This design was run with modified .lib files in place of the original ASAP7 PDK's. Gate delays, capacitances and power were changed (see the excerpt below), so these are not the results of the original ASAP7. The PDK's .lef, .gds and wire RC files are unchanged.

==> config.mk <==
export PLATFORM = asap7
export DESIGN_NAME = lsu_mem_stage_flat
export DESIGN_NICKNAME = d
export VERILOG_FILES = /design/src/rtl/lsu_mem_stage_if.sv /design/src/rtl/lsu_mem_stage.sv /design/src/flat_wrapper.sv
export SDC_FILE = /design/constraint.sdc
export NUM_CORES = 1
export LEC_CHECK = 0
export BUFFER_PORTS_ARGS = -buffer_cell BUFx2_ASAP7_75t_R
export CORE_ASPECT_RATIO = 0.7
export CORE_MARGIN = 2
export CORE_UTILIZATION = 57
export CORNER = TC
export CTS_CLUSTER_DIAMETER = 40
export CTS_CLUSTER_SIZE = 25
export DETAILED_ROUTE_END_ITERATION = 8
export PLACE_DENSITY = 0.9
export SYNTH_ARGS = -nofsm -noshare
export SYNTH_HDL_FRONTEND = slang
export SYNTH_SLANG_ARGS = --single-unit
export TC_NLDM_LIB_FILES = /design/modified/asap7sc7p5t_AO_RVT_TT_nldm_211120.lib /design/modified/asap7sc7p5t_INVBUF_RVT_TT_nldm_220122.lib /design/modified/asap7sc7p5t_OA_RVT_TT_nldm_211120.lib /design/modified/asap7sc7p5t_SIMPLE_RVT_TT_nldm_211120.lib /design/modified/asap7sc7p5t_SEQ_RVT_TT_nldm_220123.lib
==> constraint.sdc <==
# times in ps, capacitances in fF
create_clock -name clk -period 930 [get_ports clk]
set_clock_uncertainty 5 [all_clocks]
set_input_delay 279 -clock clk [delete_from_list [all_inputs] [get_ports clk]]
set_output_delay 279 -clock clk [all_outputs]
set_load 1 [all_outputs]
==> src/rtl/lsu_mem_stage_if.sv <==
// ---------------------------------------------------------------------------
// lsu_mem_stage_if
// Word-wide req/ack data bus between the load/store unit and memory.
//   bus_req   : request, held by the master until bus_ack
//   bus_we    : 1 = write, 0 = read
//   bus_addr  : word-aligned address
//   bus_be    : byte-lane enables
//   bus_wdata : lane-replicated store data
//   bus_ack   : one-cycle completion from memory
//   bus_rdata : read word, valid with bus_ack
// ---------------------------------------------------------------------------
interface lsu_mem_stage_if;
  logic        bus_req;
  logic        bus_we;
  logic [31:0] bus_addr;
  logic [3:0]  bus_be;
  logic [31:0] bus_wdata;
  logic        bus_ack;
  logic [31:0] bus_rdata;

  modport master (
    output bus_req, bus_we, bus_addr, bus_be, bus_wdata,
    input  bus_ack, bus_rdata
  );

  modport slave (
    input  bus_req, bus_we, bus_addr, bus_be, bus_wdata,
    output bus_ack, bus_rdata
  );
endinterface

==> src/rtl/lsu_mem_stage.sv <==
// ---------------------------------------------------------------------------
// lsu_mem_stage
// Multi-cycle load/store unit sitting after the ALU. The ALU result is the
// effective address, rs2 is the store data. One access at a time is issued
// on a req/ack bus; loads return lane-selected, sign/zero-extended data.
// The core is stalled while an instruction is in flight.
//
// Ports:
//   clk, rst_n          : clock (rising edge), async active-low reset
//   start               : current instruction is a memory op, held until done
//   mem_read, mem_write : load / store select
//   funct3              : 000 B, 001 H, 010 W, 100 BU, 101 HU
//   addr, wdata         : effective address, store data
//   stall               : start & ~done (combinational)
//   done                : one-cycle registered completion pulse
//   rdata               : extended load data, updated on successful load only
//   misaligned, err     : status, valid with done
//   bus                 : master side of lsu_mem_stage_if
// ---------------------------------------------------------------------------
module lsu_mem_stage #(
  parameter int unsigned TIMEOUT_CYCLES = 16,
  parameter int unsigned CNT_W          = 8
) (
  input  logic                   clk,
  input  logic                   rst_n,
  input  logic                   start,
  input  logic                   mem_read,
  input  logic                   mem_write,
  input  logic [2:0]             funct3,
  input  logic [31:0]            addr,
  input  logic [31:0]            wdata,
  output logic                   stall,
  output logic                   done,
  output logic [31:0]            rdata,
  output logic                   misaligned,
  output logic                   err,
  lsu_mem_stage_if.master        bus
);

  typedef enum logic [1:0] {
    IDLE   = 2'd0,
    ACCESS = 2'd1,
    DONE   = 2'd2
  } state_t;

  // Last counter value at which a missing ack is declared a timeout.
  localparam int unsigned        TO_M1   = (TIMEOUT_CYCLES > 0) ? (TIMEOUT_CYCLES - 1) : 0;
  localparam logic [CNT_W-1:0]   TO_LAST = CNT_W'(TO_M1);
  localparam bit                 TO_EN   = (TIMEOUT_CYCLES > 0);

  // Byte-lane enables from access size and address offset.
  function automatic logic [3:0] calc_be(input logic [1:0] size, input logic [1:0] off);
    logic [3:0] be;
    case (size)
      2'b00:   be = 4'b0001 << off;
      2'b01:   be = 4'b0011 << {off[1], 1'b0};
      2'b10:   be = 4'b1111;
      default: be = 4'b0000;
    endcase
    return be;
  endfunction

  // Store data replicated across all lanes so the byte enables pick the target.
  function automatic logic [31:0] calc_wdata(input logic [1:0] size, input logic [31:0] d);
    logic [31:0] w;
    case (size)
      2'b00:   w = {4{d[7:0]}};
      2'b01:   w = {2{d[15:0]}};
      default: w = d;
    endcase
    return w;
  endfunction

  // Shift the addressed lane down to bit 0 and extend it to 32 bits.
  function automatic logic [31:0] extend_load(input logic [31:0] word,
                                              input logic [1:0]  off,
                                              input logic [2:0]  f3);
    logic [31:0] sh;
    logic [31:0] r;
    sh = word >> {off, 3'b000};
    case (f3)
      3'b000:  r = {{24{sh[7]}}, sh[7:0]};
      3'b001:  r = {{16{sh[15]}}, sh[15:0]};
      3'b100:  r = {24'h000000, sh[7:0]};
      3'b101:  r = {16'h0000, sh[15:0]};
      default: r = sh;
    endcase
    return r;
  endfunction

  state_t            state_r, state_s;
  logic [CNT_W-1:0]  cnt_r, cnt_s;
  logic [2:0]        f3_r, f3_s;
  logic [1:0]        off_r, off_s;
  logic              done_r, done_s;
  logic              mis_r, mis_s;
  logic              err_r, err_s;
  logic [31:0]       rdata_r, rdata_s;
  logic              req_r, req_s;
  logic              we_r, we_s;
  logic [31:0]       baddr_r, baddr_s;
  logic [3:0]        be_r, be_s;
  logic [31:0]       bwdata_r, bwdata_s;

  logic              illegal_s;
  logic              misal_s;
  logic              timeout_s;

  // Decode of the op presented in IDLE: illegal combinations and misalignment.
  always_comb begin
    illegal_s = 1'b0;
    misal_s   = 1'b0;
    if (mem_read == mem_write) begin
      illegal_s = 1'b1;
    end else if (mem_read) begin
      illegal_s = (funct3 == 3'b011) || (funct3 == 3'b110) || (funct3 == 3'b111);
    end else begin
      illegal_s = (funct3 != 3'b000) && (funct3 != 3'b001) && (funct3 != 3'b010);
    end
    if (funct3[1:0] == 2'b01) begin
      misal_s = addr[0];
    end else if (funct3[1:0] == 2'b10) begin
      misal_s = (addr[1:0] != 2'b00);
    end else begin
      misal_s = 1'b0;
    end
  end

  assign timeout_s = TO_EN && (cnt_r == TO_LAST);

  // Next-state and next-register logic for the IDLE/ACCESS/DONE sequencer.
  always_comb begin
    state_s  = state_r;
    cnt_s    = cnt_r;
    f3_s     = f3_r;
    off_s    = off_r;
    done_s   = 1'b0;
    mis_s    = 1'b0;
    err_s    = 1'b0;
    rdata_s  = rdata_r;
    req_s    = req_r;
    we_s     = we_r;
    baddr_s  = baddr_r;
    be_s     = be_r;
    bwdata_s = bwdata_r;
    case (state_r)
      IDLE: begin
        if (!start) begin
          state_s = IDLE;
        end else if (illegal_s) begin
          err_s   = 1'b1;
          done_s  = 1'b1;
          state_s = DONE;
        end else if (misal_s) begin
          mis_s   = 1'b1;
          done_s  = 1'b1;
          state_s = DONE;
        end else begin
          baddr_s  = {addr[31:2], 2'b00};
          be_s     = calc_be(funct3[1:0], addr[1:0]);
          bwdata_s = calc_wdata(funct3[1:0], wdata);
          we_s     = mem_write;
          f3_s     = funct3;
          off_s    = addr[1:0];
          cnt_s    = '0;
          req_s    = 1'b1;
          state_s  = ACCESS;
        end
      end
      ACCESS: begin
        cnt_s = cnt_r + CNT_W'(1);
        // Ack has priority over a timeout landing in the same cycle.
        if (bus.bus_ack) begin
          req_s = 1'b0;
          if (!we_r) begin
            rdata_s = extend_load(bus.bus_rdata, off_r, f3_r);
          end else begin
            rdata_s = rdata_r;
          end
          done_s  = 1'b1;
          state_s = DONE;
        end else if (timeout_s) begin
          req_s   = 1'b0;
          err_s   = 1'b1;
          done_s  = 1'b1;
          state_s = DONE;
        end else begin
          state_s = ACCESS;
        end
      end
      DONE: begin
        state_s = IDLE;
      end
      default: begin
        req_s   = 1'b0;
        state_s = IDLE;
      end
    endcase
  end

  // State and output registers; reset clears the bus request immediately.
  always_ff @(posedge clk or negedge rst_n) begin
    if (!rst_n) begin
      state_r  <= IDLE;
      cnt_r    <= '0;
      f3_r     <= 3'b000;
      off_r    <= 2'b00;
      done_r   <= 1'b0;
      mis_r    <= 1'b0;
      err_r    <= 1'b0;
      rdata_r  <= 32'h0000_0000;
      req_r    <= 1'b0;
      we_r     <= 1'b0;
      baddr_r  <= 32'h0000_0000;
      be_r     <= 4'b0000;
      bwdata_r <= 32'h0000_0000;
    end else begin
      state_r  <= state_s;
      cnt_r    <= cnt_s;
      f3_r     <= f3_s;
      off_r    <= off_s;
      done_r   <= done_s;
      mis_r    <= mis_s;
      err_r    <= err_s;
      rdata_r  <= rdata_s;
      req_r    <= req_s;
      we_r     <= we_s;
      baddr_r  <= baddr_s;
      be_r     <= be_s;
      bwdata_r <= bwdata_s;
    end
  end

  assign stall         = start & ~done_r;
  assign done          = done_r;
  assign misaligned    = mis_r;
  assign err           = err_r;
  assign rdata         = rdata_r;
  assign bus.bus_req   = req_r;
  assign bus.bus_we    = we_r;
  assign bus.bus_addr  = baddr_r;
  assign bus.bus_be    = be_r;
  assign bus.bus_wdata = bwdata_r;

endmodule

==> src/flat_wrapper.sv <==
// flat-port wrapper written by rule: the top's interface ports become plain ports
module lsu_mem_stage_flat 
#(
  parameter int unsigned TIMEOUT_CYCLES = 16,
  parameter int unsigned CNT_W          = 8
)
  (clk, rst_n, start, mem_read, mem_write, funct3, addr, wdata, stall, done, rdata, misaligned, err, bus_bus_req, bus_bus_we, bus_bus_addr, bus_bus_be, bus_bus_wdata, bus_bus_ack, bus_bus_rdata);
  lsu_mem_stage_if bus_i ();
  input  logic clk;
  input  logic rst_n;
  input  logic start;
  input  logic mem_read;
  input  logic mem_write;
  input  logic [2:0] funct3;
  input  logic [31:0] addr;
  input  logic [31:0] wdata;
  output logic stall;
  output logic done;
  output logic [31:0] rdata;
  output logic misaligned;
  output logic err;
  output wire logic [$bits(bus_i.bus_req)-1:0] bus_bus_req;
  output wire logic [$bits(bus_i.bus_we)-1:0] bus_bus_we;
  output wire logic [$bits(bus_i.bus_addr)-1:0] bus_bus_addr;
  output wire logic [$bits(bus_i.bus_be)-1:0] bus_bus_be;
  output wire logic [$bits(bus_i.bus_wdata)-1:0] bus_bus_wdata;
  input wire logic [$bits(bus_i.bus_ack)-1:0] bus_bus_ack;
  input wire logic [$bits(bus_i.bus_rdata)-1:0] bus_bus_rdata;
  assign bus_bus_req = bus_i.bus_req;
  assign bus_bus_we = bus_i.bus_we;
  assign bus_bus_addr = bus_i.bus_addr;
  assign bus_bus_be = bus_i.bus_be;
  assign bus_bus_wdata = bus_i.bus_wdata;
  assign bus_i.bus_ack = bus_bus_ack;
  assign bus_i.bus_rdata = bus_bus_rdata;
  lsu_mem_stage #(.TIMEOUT_CYCLES(TIMEOUT_CYCLES), .CNT_W(CNT_W)) u_core (.clk(clk), .rst_n(rst_n), .start(start), .mem_read(mem_read), .mem_write(mem_write), .funct3(funct3), .addr(addr), .wdata(wdata), .stall(stall), .done(done), .rdata(rdata), .misaligned(misaligned), .err(err), .bus(bus_i));
endmodule
==> asap7_excerpts/config.mk <==
# Some lines of asap7/config.mk
# A value set with ?= is a default, which the design's own settings replace.
export DONT_USE_CELLS          = *x1p*_ASAP7* *xp*_ASAP7*
export DONT_USE_CELLS          += SDF* ICG*
export IO_PLACER_H             ?= M4
export IO_PLACER_V             ?= M5
export MIN_ROUTING_LAYER       ?= M2
export MIN_CLK_ROUTING_LAYER   ?= M4
export MAX_ROUTING_LAYER       ?= M7
==> asap7_excerpts/tech.lef <==
# Some lines of asap7/lef/asap7_tech_1x_201209.lef
LAYER M1
  TYPE ROUTING ;
  DIRECTION VERTICAL ;
  PITCH 0.036 ;
  WIDTH 0.018 ;
END M1
LAYER M2
  TYPE ROUTING ;
  DIRECTION HORIZONTAL ;
  WIDTH 0.018 ;
  PITCH 0.045 0.036 ;
END M2
LAYER M3
  TYPE ROUTING ;
  DIRECTION VERTICAL ;
  PITCH 0.036 ;
  WIDTH 0.018 ;
END M3
LAYER M4
  TYPE ROUTING ;
  DIRECTION HORIZONTAL ;
  PITCH 0.048 ;
  WIDTH 0.024 ;
END M4
LAYER M5
  TYPE ROUTING ;
  DIRECTION VERTICAL ;
  PITCH 0.048 ;
  WIDTH 0.024 ;
END M5
LAYER M6
  TYPE ROUTING ;
  DIRECTION HORIZONTAL ;
  PITCH 0.064 ;
  WIDTH 0.032 ;
END M6
LAYER M7
  TYPE ROUTING ;
  DIRECTION VERTICAL ;
  PITCH 0.064 ;
  WIDTH 0.032 ;
  TYPE ROUTING ;
  DIRECTION VERTICAL ;
END M7
# Some lines of asap7/lef/asap7sc7p5t_28_R_1x_220121a.lef
SITE asap7sc7p5t
  CLASS CORE ;
  SIZE 0.054 BY 0.270 ;
END asap7sc7p5t
==> asap7_excerpts/setRC.tcl <==
# Some lines of asap7/setRC.tcl
# kohm/um and fF/um, for estimates until the routed wires are extracted.
set_layer_rc -layer M2 -resistance 4.62311E-02 -capacitance 1.84542E-01
set_layer_rc -layer M3 -resistance 3.63251E-02 -capacitance 1.53955E-01
set_layer_rc -layer M4 -resistance 2.03083E-02 -capacitance 1.89434E-01
set_layer_rc -layer M5 -resistance 1.93005E-02 -capacitance 1.71593E-01
set_layer_rc -layer M6 -resistance 1.18619E-02 -capacitance 1.76146E-01
set_layer_rc -layer M7 -resistance 1.25311E-02 -capacitance 1.47030E-01
set_wire_rc -signal -resistance 3.23151E-02 -capacitance 1.73323E-01
set_wire_rc -clock -resistance 5.13971E-02 -capacitance 1.44549E-01
==> asap7_excerpts/modified/cells.lib <==
/* modified .lib: these are not the original PDK's values */
/* Excerpt of the modified library that the flow read. Cells: for some kinds of gate, the type with
   the most total area after synthesis. Some cells of the worst setup path after synthesis are
   included. Delay tables are given for some arcs of that path, cut to the rows and columns near its
   slews and loads. The other tables are samples, cut to their first index points. Units and nominal
   conditions, the same in each file, are given once. Everything else is left out. */
/* /design/modified/asap7sc7p5t_AO_RVT_TT_nldm_211120.lib (modified) */
library (asap7sc7p5t_AO_RVT_TT_nldm_211120) {
  delay_model : table_lookup;
  capacitive_load_unit (1,ff);
  leakage_power_unit : "1pW";
  time_unit : "1ps";
  voltage_unit : "1V";
  input_threshold_pct_fall : 50;
  input_threshold_pct_rise : 50;
  nom_voltage : 0.7;
  output_threshold_pct_fall : 50;
  output_threshold_pct_rise : 50;
  slew_lower_threshold_pct_fall : 10;
  slew_lower_threshold_pct_rise : 10;
  slew_upper_threshold_pct_fall : 90;
  slew_upper_threshold_pct_rise : 90;
  lu_table_template (delay_template_7x7_x1) {
    variable_1 : input_net_transition;
    variable_2 : total_output_net_capacitance;
  }
  cell (AO21x1_ASAP7_75t_R) {
    area : 0.08748;
    leakage_power () {
      value : 294.839;
    }
    pin (Y) {
      direction : output;
      function : "(A1 * A2) + (B)";
      max_capacitance : 46.08;
      timing () {
        related_pin : "A1";
        timing_sense : positive_unate;
        timing_type : combinational;
        cell_rise (delay_template_7x7_x1) {
          index_1 ("5, 10");
          index_2 ("0.72, 1.44, 2.88");
          values ( \
            "15.9871, 19.1249, 24.8267", \
            "17.0494, 20.1857, 25.8823" \
          );
        }
      }
    }
    pin (A1) {
      direction : input;
      capacitance : 0.45038;
      rise_capacitance : 0.45038;
      fall_capacitance : 0.443458;
    }
    pin (A2) {
      direction : input;
      capacitance : 0.461716;
      rise_capacitance : 0.461716;
      fall_capacitance : 0.461384;
    }
    pin (B) {
      direction : input;
      capacitance : 0.462297;
      rise_capacitance : 0.457253;
      fall_capacitance : 0.462297;
    }
  }
}
/* /design/modified/asap7sc7p5t_INVBUF_RVT_TT_nldm_220122.lib (modified) */
library (asap7sc7p5t_INVBUF_RVT_TT_nldm_211120) {
  lu_table_template (delay_template_7x7_x1) {
    variable_1 : input_net_transition;
    variable_2 : total_output_net_capacitance;
  }
  cell (BUFx2_ASAP7_75t_R) {
    area : 0.0729;
    leakage_power () {
      value : 261.938;
    }
    pin (Y) {
      direction : output;
      function : "A";
      max_capacitance : 92.16;
      timing () {
        related_pin : "A";
        timing_sense : positive_unate;
        timing_type : combinational;
        cell_rise (delay_template_7x7_x1) {
          index_1 ("5, 10");
          index_2 ("1.44, 2.88");
          values ( \
            "18.3388, 21.9293", \
            "20.2639, 23.7789" \
          );
        }
      }
    }
    pin (A) {
      direction : input;
      capacitance : 0.45948;
      rise_capacitance : 0.45948;
      fall_capacitance : 0.459438;
    }
  }
  cell (INVx1_ASAP7_75t_R) {
    area : 0.04374;
    leakage_power () {
      value : 64.9717;
    }
    pin (Y) {
      direction : output;
      function : "!A";
      max_capacitance : 46.08;
      timing () {
        related_pin : "A";
        timing_sense : negative_unate;
        timing_type : combinational;
        cell_rise (delay_template_7x7_x1) {
          index_1 ("5, 10");
          index_2 ("0.72, 1.44");
          values ( \
            "9.18651, 13.0889", \
            "11.5701, 15.4491" \
          );
        }
      }
    }
    pin (A) {
      direction : input;
      capacitance : 0.51454;
      rise_capacitance : 0.51454;
      fall_capacitance : 0.514307;
    }
  }
}
/* /design/modified/asap7sc7p5t_OA_RVT_TT_nldm_211120.lib (modified) */
library (asap7sc7p5t_OA_RVT_TT_nldm_211120) {
  lu_table_template (delay_template_7x7_x1) {
    variable_1 : input_net_transition;
    variable_2 : total_output_net_capacitance;
  }
  power_lut_template (power_template_7x7_x1) {
    variable_1 : input_transition_time;
    variable_2 : total_output_net_capacitance;
  }
  cell (OA21x2_ASAP7_75t_R) {
    area : 0.10206;
    leakage_power () {
      value : 304.076;
    }
    pin (Y) {
      direction : output;
      function : "(A1 * B) + (A2 * B)";
      max_capacitance : 92.16;
      timing () {
        related_pin : "A1";
        timing_sense : positive_unate;
        timing_type : combinational;
        cell_rise (delay_template_7x7_x1) {
          index_1 ("5, 10, 20");
          index_2 ("1.44, 2.88, 5.76");
          values ( \
            "28.3971, 33.3621, 41.9797", \
            "30.4447, 35.4063, 44.0132", \
            "34.9013, 39.7876, 48.4097" \
          );
        }
      }
      internal_power () {
        related_pin : "B";
        when : "(!A1 * A2)";
        rise_power (power_template_7x7_x1) {
          index_1 ("5, 10");
          index_2 ("1.44, 2.88");
          values ( \
            "0.11671, 0.12235", \
            "0.114222, 0.119692" \
          );
        }
      }
    }
    pin (A1) {
      direction : input;
      capacitance : 0.465935;
      rise_capacitance : 0.459602;
      fall_capacitance : 0.465935;
    }
    pin (A2) {
      direction : input;
      capacitance : 0.491308;
      rise_capacitance : 0.490496;
      fall_capacitance : 0.491308;
    }
    pin (B) {
      direction : input;
      capacitance : 0.481029;
      rise_capacitance : 0.481029;
      fall_capacitance : 0.474693;
    }
  }
}
/* /design/modified/asap7sc7p5t_SIMPLE_RVT_TT_nldm_211120.lib (modified) */
library (asap7sc7p5t_SIMPLE_RVT_TT_nldm_211120) {
  lu_table_template (delay_template_7x7_x1) {
    variable_1 : input_net_transition;
    variable_2 : total_output_net_capacitance;
  }
  power_lut_template (power_template_7x7_x1) {
    variable_1 : input_transition_time;
    variable_2 : total_output_net_capacitance;
  }
  cell (AND2x2_ASAP7_75t_R) {
    area : 0.08748;
    leakage_power () {
      value : 402.924;
    }
    pin (Y) {
      direction : output;
      function : "(A * B)";
      max_capacitance : 92.16;
      timing () {
        related_pin : "A";
        timing_sense : positive_unate;
        timing_type : combinational;
        cell_rise (delay_template_7x7_x1) {
          index_1 ("5, 10, 20");
          index_2 ("1.44, 2.88");
          values ( \
            "28.2551, 33.4653", \
            "30.0164, 35.2109", \
            "33.3732, 38.5587" \
          );
        }
      }
    }
    pin (A) {
      direction : input;
      capacitance : 0.43016;
      rise_capacitance : 0.43016;
      fall_capacitance : 0.418392;
    }
    pin (B) {
      direction : input;
      capacitance : 0.468427;
      rise_capacitance : 0.468162;
      fall_capacitance : 0.468427;
    }
  }
  cell (NAND2x1_ASAP7_75t_R) {
    area : 0.08748;
    leakage_power () {
      value : 247.248;
    }
    pin (Y) {
      direction : output;
      function : "(!A) + (!B)";
      max_capacitance : 46.08;
      timing () {
        related_pin : "A";
        timing_sense : negative_unate;
        timing_type : combinational;
        cell_rise (delay_template_7x7_x1) {
          index_1 ("5, 10");
          index_2 ("0.72, 1.44");
          values ( \
            "12.9714, 16.6766", \
            "15.1156, 18.9425" \
          );
        }
      }
    }
    pin (A) {
      direction : input;
      capacitance : 1.0595;
      rise_capacitance : 1.0595;
      fall_capacitance : 1.02075;
    }
    pin (B) {
      direction : input;
      capacitance : 1.05965;
      rise_capacitance : 1.05806;
      fall_capacitance : 1.05965;
    }
  }
  cell (NOR2x1_ASAP7_75t_R) {
    area : 0.08748;
    leakage_power () {
      value : 189.565;
    }
    pin (Y) {
      direction : output;
      function : "(!A * !B)";
      max_capacitance : 46.08;
      timing () {
        related_pin : "A";
        timing_sense : negative_unate;
        timing_type : combinational;
        cell_rise (delay_template_7x7_x1) {
          index_1 ("5, 10");
          index_2 ("0.72, 1.44, 2.88");
          values ( \
            "10.6356, 13.8507, 20.1845", \
            "12.3586, 15.5991, 21.9659" \
          );
        }
      }
    }
    pin (A) {
      direction : input;
      capacitance : 0.901224;
      rise_capacitance : 0.867369;
      fall_capacitance : 0.901224;
    }
    pin (B) {
      direction : input;
      capacitance : 0.915462;
      rise_capacitance : 0.915462;
      fall_capacitance : 0.913239;
    }
  }
  cell (OR3x1_ASAP7_75t_R) {
    area : 0.08748;
    leakage_power () {
      value : 191.646;
    }
    pin (Y) {
      direction : output;
      function : "(A) + (B) + (C)";
      max_capacitance : 46.08;
      timing () {
        related_pin : "A";
        timing_sense : positive_unate;
        timing_type : combinational;
        cell_rise (delay_template_7x7_x1) {
          index_1 ("5, 10");
          index_2 ("0.72, 1.44");
          values ( \
            "12.5064, 15.3831", \
            "14.0816, 16.9528" \
          );
        }
      }
      internal_power () {
        related_pin : "C";
        rise_power (power_template_7x7_x1) {
          index_1 ("5, 10");
          index_2 ("0.72, 1.44, 2.88");
          values ( \
            "0.0647209, 0.0674288, 0.0697651", \
            "0.0623347, 0.0649922, 0.0677524" \
          );
        }
      }
    }
    pin (A) {
      direction : input;
      capacitance : 0.668405;
      rise_capacitance : 0.668405;
      fall_capacitance : 0.666036;
    }
    pin (B) {
      direction : input;
      capacitance : 0.62496;
      rise_capacitance : 0.61217;
      fall_capacitance : 0.62496;
    }
    pin (C) {
      direction : input;
      capacitance : 0.625283;
      rise_capacitance : 0.611299;
      fall_capacitance : 0.625283;
    }
  }
  cell (TIEHIx1_ASAP7_75t_R) {
    area : 0.04374;
    leakage_power () {
      value : 1.14865;
    }
    pin (H) {
      direction : output;
      function : "1";
    }
  }
  cell (XNOR2x2_ASAP7_75t_R) {
    area : 0.16038;
    leakage_power () {
      value : 368.998;
    }
    pin (Y) {
      direction : output;
      function : "(A * B) + (!A * !B)";
      max_capacitance : 92.16;
      timing () {
        related_pin : "A";
        timing_sense : positive_unate;
        timing_type : combinational;
        when : "B";
        cell_rise (delay_template_7x7_x1) {
          index_1 ("5, 10");
          index_2 ("1.44, 2.88");
          values ( \
            "30.1645, 35.2553", \
            "31.755, 36.845" \
          );
        }
      }
    }
    pin (A) {
      direction : input;
      capacitance : 0.855936;
      rise_capacitance : 0.852186;
      fall_capacitance : 0.855936;
    }
    pin (B) {
      direction : input;
      capacitance : 0.827506;
      rise_capacitance : 0.827506;
      fall_capacitance : 0.735478;
    }
  }
}
/* /design/modified/asap7sc7p5t_SEQ_RVT_TT_nldm_220123.lib (modified) */
library (asap7sc7p5t_SEQ_RVT_TT_nldm_220123) {
  lu_table_template (delay_template_7x7) {
    variable_1 : input_net_transition;
    variable_2 : total_output_net_capacitance;
  }
  power_lut_template (passive_power_template_7x1) {
    variable_1 : input_transition_time;
  }
  cell (DFFASRHQNx1_ASAP7_75t_R) {
    area : 0.37908;
    leakage_power () {
      value : 617.508;
    }
    pin (QN) {
      direction : output;
      function : "IQN";
      max_capacitance : 46.08;
      timing () {
        related_pin : "CLK";
        timing_sense : non_unate;
        timing_type : rising_edge;
        cell_rise (delay_template_7x7) {
          index_1 ("5, 10");
          index_2 ("0.72, 1.44, 2.88");
          values ( \
            "70.2618, 77.3675, 89.0522", \
            "72.6247, 79.728, 91.4206" \
          );
        }
      }
    }
    pin (CLK) {
      direction : input;
      capacitance : 0.347174;
      rise_capacitance : 0.347174;
      fall_capacitance : 0.345822;
      internal_power () {
        when : "(!D * !RESETN * !SETN * !QN)";
        rise_power (passive_power_template_7x1) {
          index_1 ("5, 10, 20");
          values ( \
            "0.19759, 0.19544, 0.191829" \
          );
        }
      }
    }
    pin (D) {
      direction : input;
      capacitance : 0.421259;
      rise_capacitance : 0.421259;
      fall_capacitance : 0.419066;
    }
    pin (RESETN) {
      direction : input;
      capacitance : 0.554842;
      rise_capacitance : 0.554842;
      fall_capacitance : 0.552993;
    }
    pin (SETN) {
      direction : input;
      capacitance : 0.809588;
      rise_capacitance : 0.80793;
      fall_capacitance : 0.809588;
    }
    ff (IQN,IQNN) {
      clear : "!SETN";
      clocked_on : "CLK";
      next_state : "!D";
      preset : "!RESETN";
    }
  }
}
# results with the modified .lib
## Word level (Yosys, flattened, before mapping)

Cells that the tools add are included.

- Shift operators: 3
- Equal/unequal tests: 18
- Reduce and logical (&&, ||, !) cells: 14
- Bitwise gates (word level): 6
- Mux-type cells: 36
- $add $sub $neg: 1

Operators with widths:

| operator | number |
|---|---|
| $pmux 32 s4 | 1 |
| $pmux 32 s2 | 1 |
| $shr 32x5->32 | 1 |
| $mux 8 | 3 |
| $mux 1 | 20 |
| $pmux 8 s2 | 1 |
| $eq 3x3->1 const B | 4 |
| $pmux 4 s3 | 1 |
| $mux 2 | 5 |
| $add 8x1->8 const B | 1 |
| $eq 8x4->1 const B | 1 |
| $reduce_and 4->1 | 2 |
| $ne 2x2->1 const B | 3 |
| $ne 3x2->1 const B | 2 |
| $not 1->1 | 5 |
| $reduce_and 5->1 | 1 |
| $eq 2x1->1 const B | 2 |
| $eq 2x2->1 const B | 2 |
| $logic_not 2->1 | 2 |
| $pmux 1 s2 | 2 |
| $pmux 2 s2 | 1 |
| $reduce_bool 2->1 | 2 |
| $shl 1x2->4 const A | 1 |
| $shl 2x2->4 const A | 1 |
| other kinds (11) | 13 |

- Output and inout bits: 106
- Flip-flop bits (word level): 118
- Bits of input ports: 105
- Word-level logic and storage cells: 91

## Longest topological paths before layout

- Depth in word-level cells: 8
- Gate-level depth with buffers: 8
- Gate-level depth less buffers: 5

## Worst setup path after synthesis

No wires, ideal clock.

- Path type: input-to-output
- From: input port start
- To: output port stall
- Buffers on the path: 0
- Path slack: 338.3 ps
- Cell stages on the path: 1
- Arrival: 307.7 ps
- Required time: 646.0 ps
- Cells stage by stage: AND2x2

- Longest elaborated chain between the ends: 1

RTL lines:

| what | line | RTL |
|---|---|---|
| start: declaration | flat_wrapper.sv:11 | `input logic start;` |
| $and 1x1->1 | lsu_mem_stage.sv:234 | `assign stall = start & ~done_r;` |
| end: declaration | flat_wrapper.sv:17 | `output logic stall;` |

Every way passes these cells.

## Worst setup path after layout

Ends and elaborated chain as after synthesis.

## Use of the excerpt's cells after synthesis

Cells by type:

| cell | number | total area (µm²) |
|---|---|---|
| DFFASRHQNx1 | 117 | 44.352 |
| OA21x2 | 85 | 8.675 |
| OR3x1 | 68 | 5.949 |
| INVx1 | 135 | 5.905 |
| AO21x1 | 51 | 4.461 |
| AND2x2 | 38 | 3.324 |
| BUFx2 | 36 | 2.624 |
| NAND2x1 | 26 | 2.274 |
| NOR2x1 | 6 | 0.525 |
| XNOR2x2 | 2 | 0.321 |
| TIEHIx1 | 1 | 0.044 |
| types not in the excerpt (20) | 149 | 17.365 |
| all cells | 714 | 95.820 |

## Cell delays on the worst setup path before layout

No wires, ideal clock.

- Path type: input-to-output
- Input arrival: 279.0 ps

Arcs:

| cell | timing arc | transitions | input slew (ps) | load (fF) | cell delay (ps) |
|---|---|---|---|---|---|
| AND2x2 | A -> Y | rise -> rise | 0.0 | 2.06 | 28.7 |

- Arrival: 307.7 ps
- Required time: 646.0 ps
- Path slack: 338.3 ps

# results with the modified .lib
==> run summary <==
The run finished with clean final reports. Leaving out fill and tap cells, the most frequent cells in the layout are BUFx2 (209), INVx1 (135), DFFASRHQNx1 (117), TIEHIx1 (117), OA21x2 (85). After synthesis, the mean cell area works out to 0.134 µm².

After the flow finishes, the layout carries non-filler instances totaling 1101. At the later pin of the worst-skew pair, clock insertion delay measures 84 ps. Post-layout instance area: 120 µm². The post-synthesis async set-or-reset flop share was 100%. TritonCTS built the clock tree.

In this design, the largest share of critical-path delay is due to buffers and inverters. Static timing analysis puts the maximum clock frequency at 1570 MHz. The number of antenna diodes in the final layout is 0.

After clock tree synthesis, the setup repair step added 0 buffers. Post-cts hold buffer count: 0. The run gives 23.4% as the clock group share of total power.

The most common cell after layout, fill and taps aside was BUFx2. The total via count after detailed routing was 7640; the height of the die was 14.8 µm. In the final design database the tool counted 1115 nets.

Post-CTS repair changed the size of 0 cells. The run gives 354 ps as the arrival time of the worst setup path. In this run switching power makes up 37.3% of total power. The run gives 0 as the number of max-cap violations. Counting the fill cells in the layout gives 845. The average routed wire per standard cell was 2.20 µm; the final critical delay including setup and external delays was 638 ps. Global routing used 9.86% of the available tracks. The analysis attributes to cell leakage a power of 173 nW.

The least setup slack across all paths after layout came out at 292 ps. The register bit total from synthesis came out at 117. The warning count from the yosys run is 1. IR analysis of the VDD net gives a maximum drop of 2290 µV.

The analysis attributes to net switching a power of 213 µW. Cells fill 73.8% of the core in the end. The design draws 571 µW. The post-DP HPWL is 1.87 mm, and the total power density per cell area is 4750 nW/µm². The via density per instance was 6.94; the part of the Yosys area used for sequential elements was 46.3%. The first routing iteration left 235 violations. The critical path class is in -> out.

After clock tree synthesis, the clock-pin slew on the worst setup and hold paths is 13 ps. For this run, design rule violations remaining after detail routing come to 0. Along the worst path, the maximum fanout reaches 2. The number of endpoints with negative hold slack in the final report is 0.

The run gives 163 µm² as the core area. Cell internal power was estimated by the tool at 358 µW. The tools report the category of the worst setup path launch point as an input pin. In this run the clock root is driven by a BUFx4. The start point of the critical path was start.

At the pin with the least slew margin, the transition time is 254 ps. In the synthesized netlist the dominant register cell turns out to be DFFASRHQNx1. At the end of routability-driven placement, the weighted congestion stood at 0.567. Category of the worst setup path capture point: an output port.

In this run the tightest slew margin relative to its limit is 20.7%. Slowest stage cell on the critical path: AND2x2. The worst hold slack was 65.2 ps. Required time of the critical path: 646 ps.

In this design, the critical path's most frequently occurring cell is BUFx2. The remaining antenna violation count was 0. Buffers placed on the I/O ports in this run total 208. Worst setup timing slack at the placement stage: 212 ps. The number of buffers and inverters on the critical path was 2. The sequential share of power is 37.4%.

For the initial core utilization, the log shows 58.9%. Setup repair after global routing left no endpoint under its margin. The logs give 0 for the final count of pins violating max slew and 211 for the I/O pin count. The first global-routing pass estimated 3.67 mm of wire. Placement row count: 39. The worst hold path begins at u_core.rdata[19]$_DFFE_PN0P_.

The run gives 6726 as the via count of the first global-routing pass. The total overflow left after global routing is 0. In the final layout, the share of cells above drive strength 1 is 39.2%. For the synthesized instance count, the log shows 714. Walking the worst path, the cells encountered are BUFx2 -> AND2x2 -> BUFx2. The final critical path takes up 68.6% of the cycle. The mapped netlist covers 95.8 µm².

The tools report the number of buffers between clock root and the deepest sink as 2. The path class of the tightest hold or removal check is reg -> reg. Layout overhead on the synthesized area: 25.3%. The largest incremental delay on the critical path works out to 32 ps.

The tools report the final setup violation count as 0. The die covers 289 µm². CTS saw 117 sinks.

The number of detailed-route iterations in the first pass is 4. Wires add up to 2.42 mm. Counting tap cells, the placed design contains a total of 1069 instances. The largest net degree at the start of global routing was 89; the distinct cell type count of the synthesized netlist was 31.

Final total negative setup slack: 0 ps. The worst register-to-register path begins at u_core.off_r[0]$_DFFE_PN0P_. The maximum level of the CTS H-tree is 4, and the floorplan die width is 19.5 µm. The run gives 114 µm² as the placement-stage cell area. The CTS buffer count came out at 17. Combinational logic burns 39.2% of the power.
==> power groups by stage <==
stage,sequential [mW],combinational (mW),clock [mW]
floorplan,0.202,0.159,0
global placement,0.214,0.224,0
detailed placement,0.215,0.226,0
CTS,0.213,0.227,0.134
global route,0.217,0.242,0.139
finish,0.214,0.224,0.133
==> layer usage <==
layer | routed length, µm | share of wire [%] | vias to the layer above | track usage (%)
M3 | 972 | 40 | 660 | 15.9
M2 | 833 | 34 | 4002 | 22.6
M7 | 0 | 0 | - | 0
M5 | 209 | 8.6 | 2 | 5.59
M6 | 0 | 0 | 0 | 0
M4 | 406 | 17 | 160 | 5.41
M1 | - | - | 2816 | -
==> layout make-up <==
class / count / area [µm²] / share of cell area [%]
clock buffers: 26 / 5.12 / 4.26
tie cells: 119 / 5.21 / 4.33
well taps: 78 / 2.27 / 1.89
inverters: 136 / 5.98 / 4.98
repair buffers: 215 / 15.8 / 13.1
multi-input cells: 404 / 40.8 / 34.0
flip-flops and latches: 117 / 44.4 / 36.9
clock inverters: 6 / 0.569 / 0.474
==> final timing paths <==
kind                                                         to  slack, ps  cells past startpoint
max                                                       stall        292                      3
min                                u_core.rdata[19]$_DFFE_PN0P_         65                      1
max reg2reg                        u_core.rdata[20]$_DFFE_PN0P_        363                      4
min reg2reg                        u_core.rdata[19]$_DFFE_PN0P_         65                      1
max in group asynchronous  u_core.bus.bus_wdata[16]$_DFFE_PN0P_        573                      2
min in group asynchronous   u_core.bus.bus_addr[13]$_DFFE_PN0P_        182                      1
==> registers in the layout, indices dropped and copies added (netlist names) <==
| signal | count |
|---|---|
| u_core.rdata | 32 |
| u_core.misaligned | 1 |
| u_core.f3_r | 3 |
| u_core.done | 1 |
| u_core.err | 1 |
| u_core.bus.bus_we | 1 |
| u_core.bus.bus_be | 4 |
| u_core.state_r | 1 |
| u_core.bus.bus_req | 1 |
| u_core.bus.bus_wdata | 32 |
| u_core.cnt_r | 8 |
| u_core.bus.bus_addr | 30 |
| u_core.off_r | 2 |
==> cells by family after synthesis <==
kind of cell,count (synthesis),synth area share (%)
XOR/XNOR,3,0.502
AO/OA/AOI/OAI,231,26.2
buffers and inverters,191,11.0
AND/OR/NAND/NOR,170,15.9
flip-flops,117,46.3
other,2,0.0913
==> cell usage after synthesis, drive strengths merged, types with 12 or more instances <==
library cell,number,share of area [%]
OA211,17,2.1
AO21,51,4.7
BUF,55,4.8
AOI22,24,3.7
AND2,38,3.5
DFFASRHQN,117,46
OR3,68,6.2
AOI21,18,2.2
OA21,85,9.1
OAI21,26,3.2
AND3,12,1.1
NAND2,26,2.4
INV,136,6.2
(Power assumes the default switching activity.)
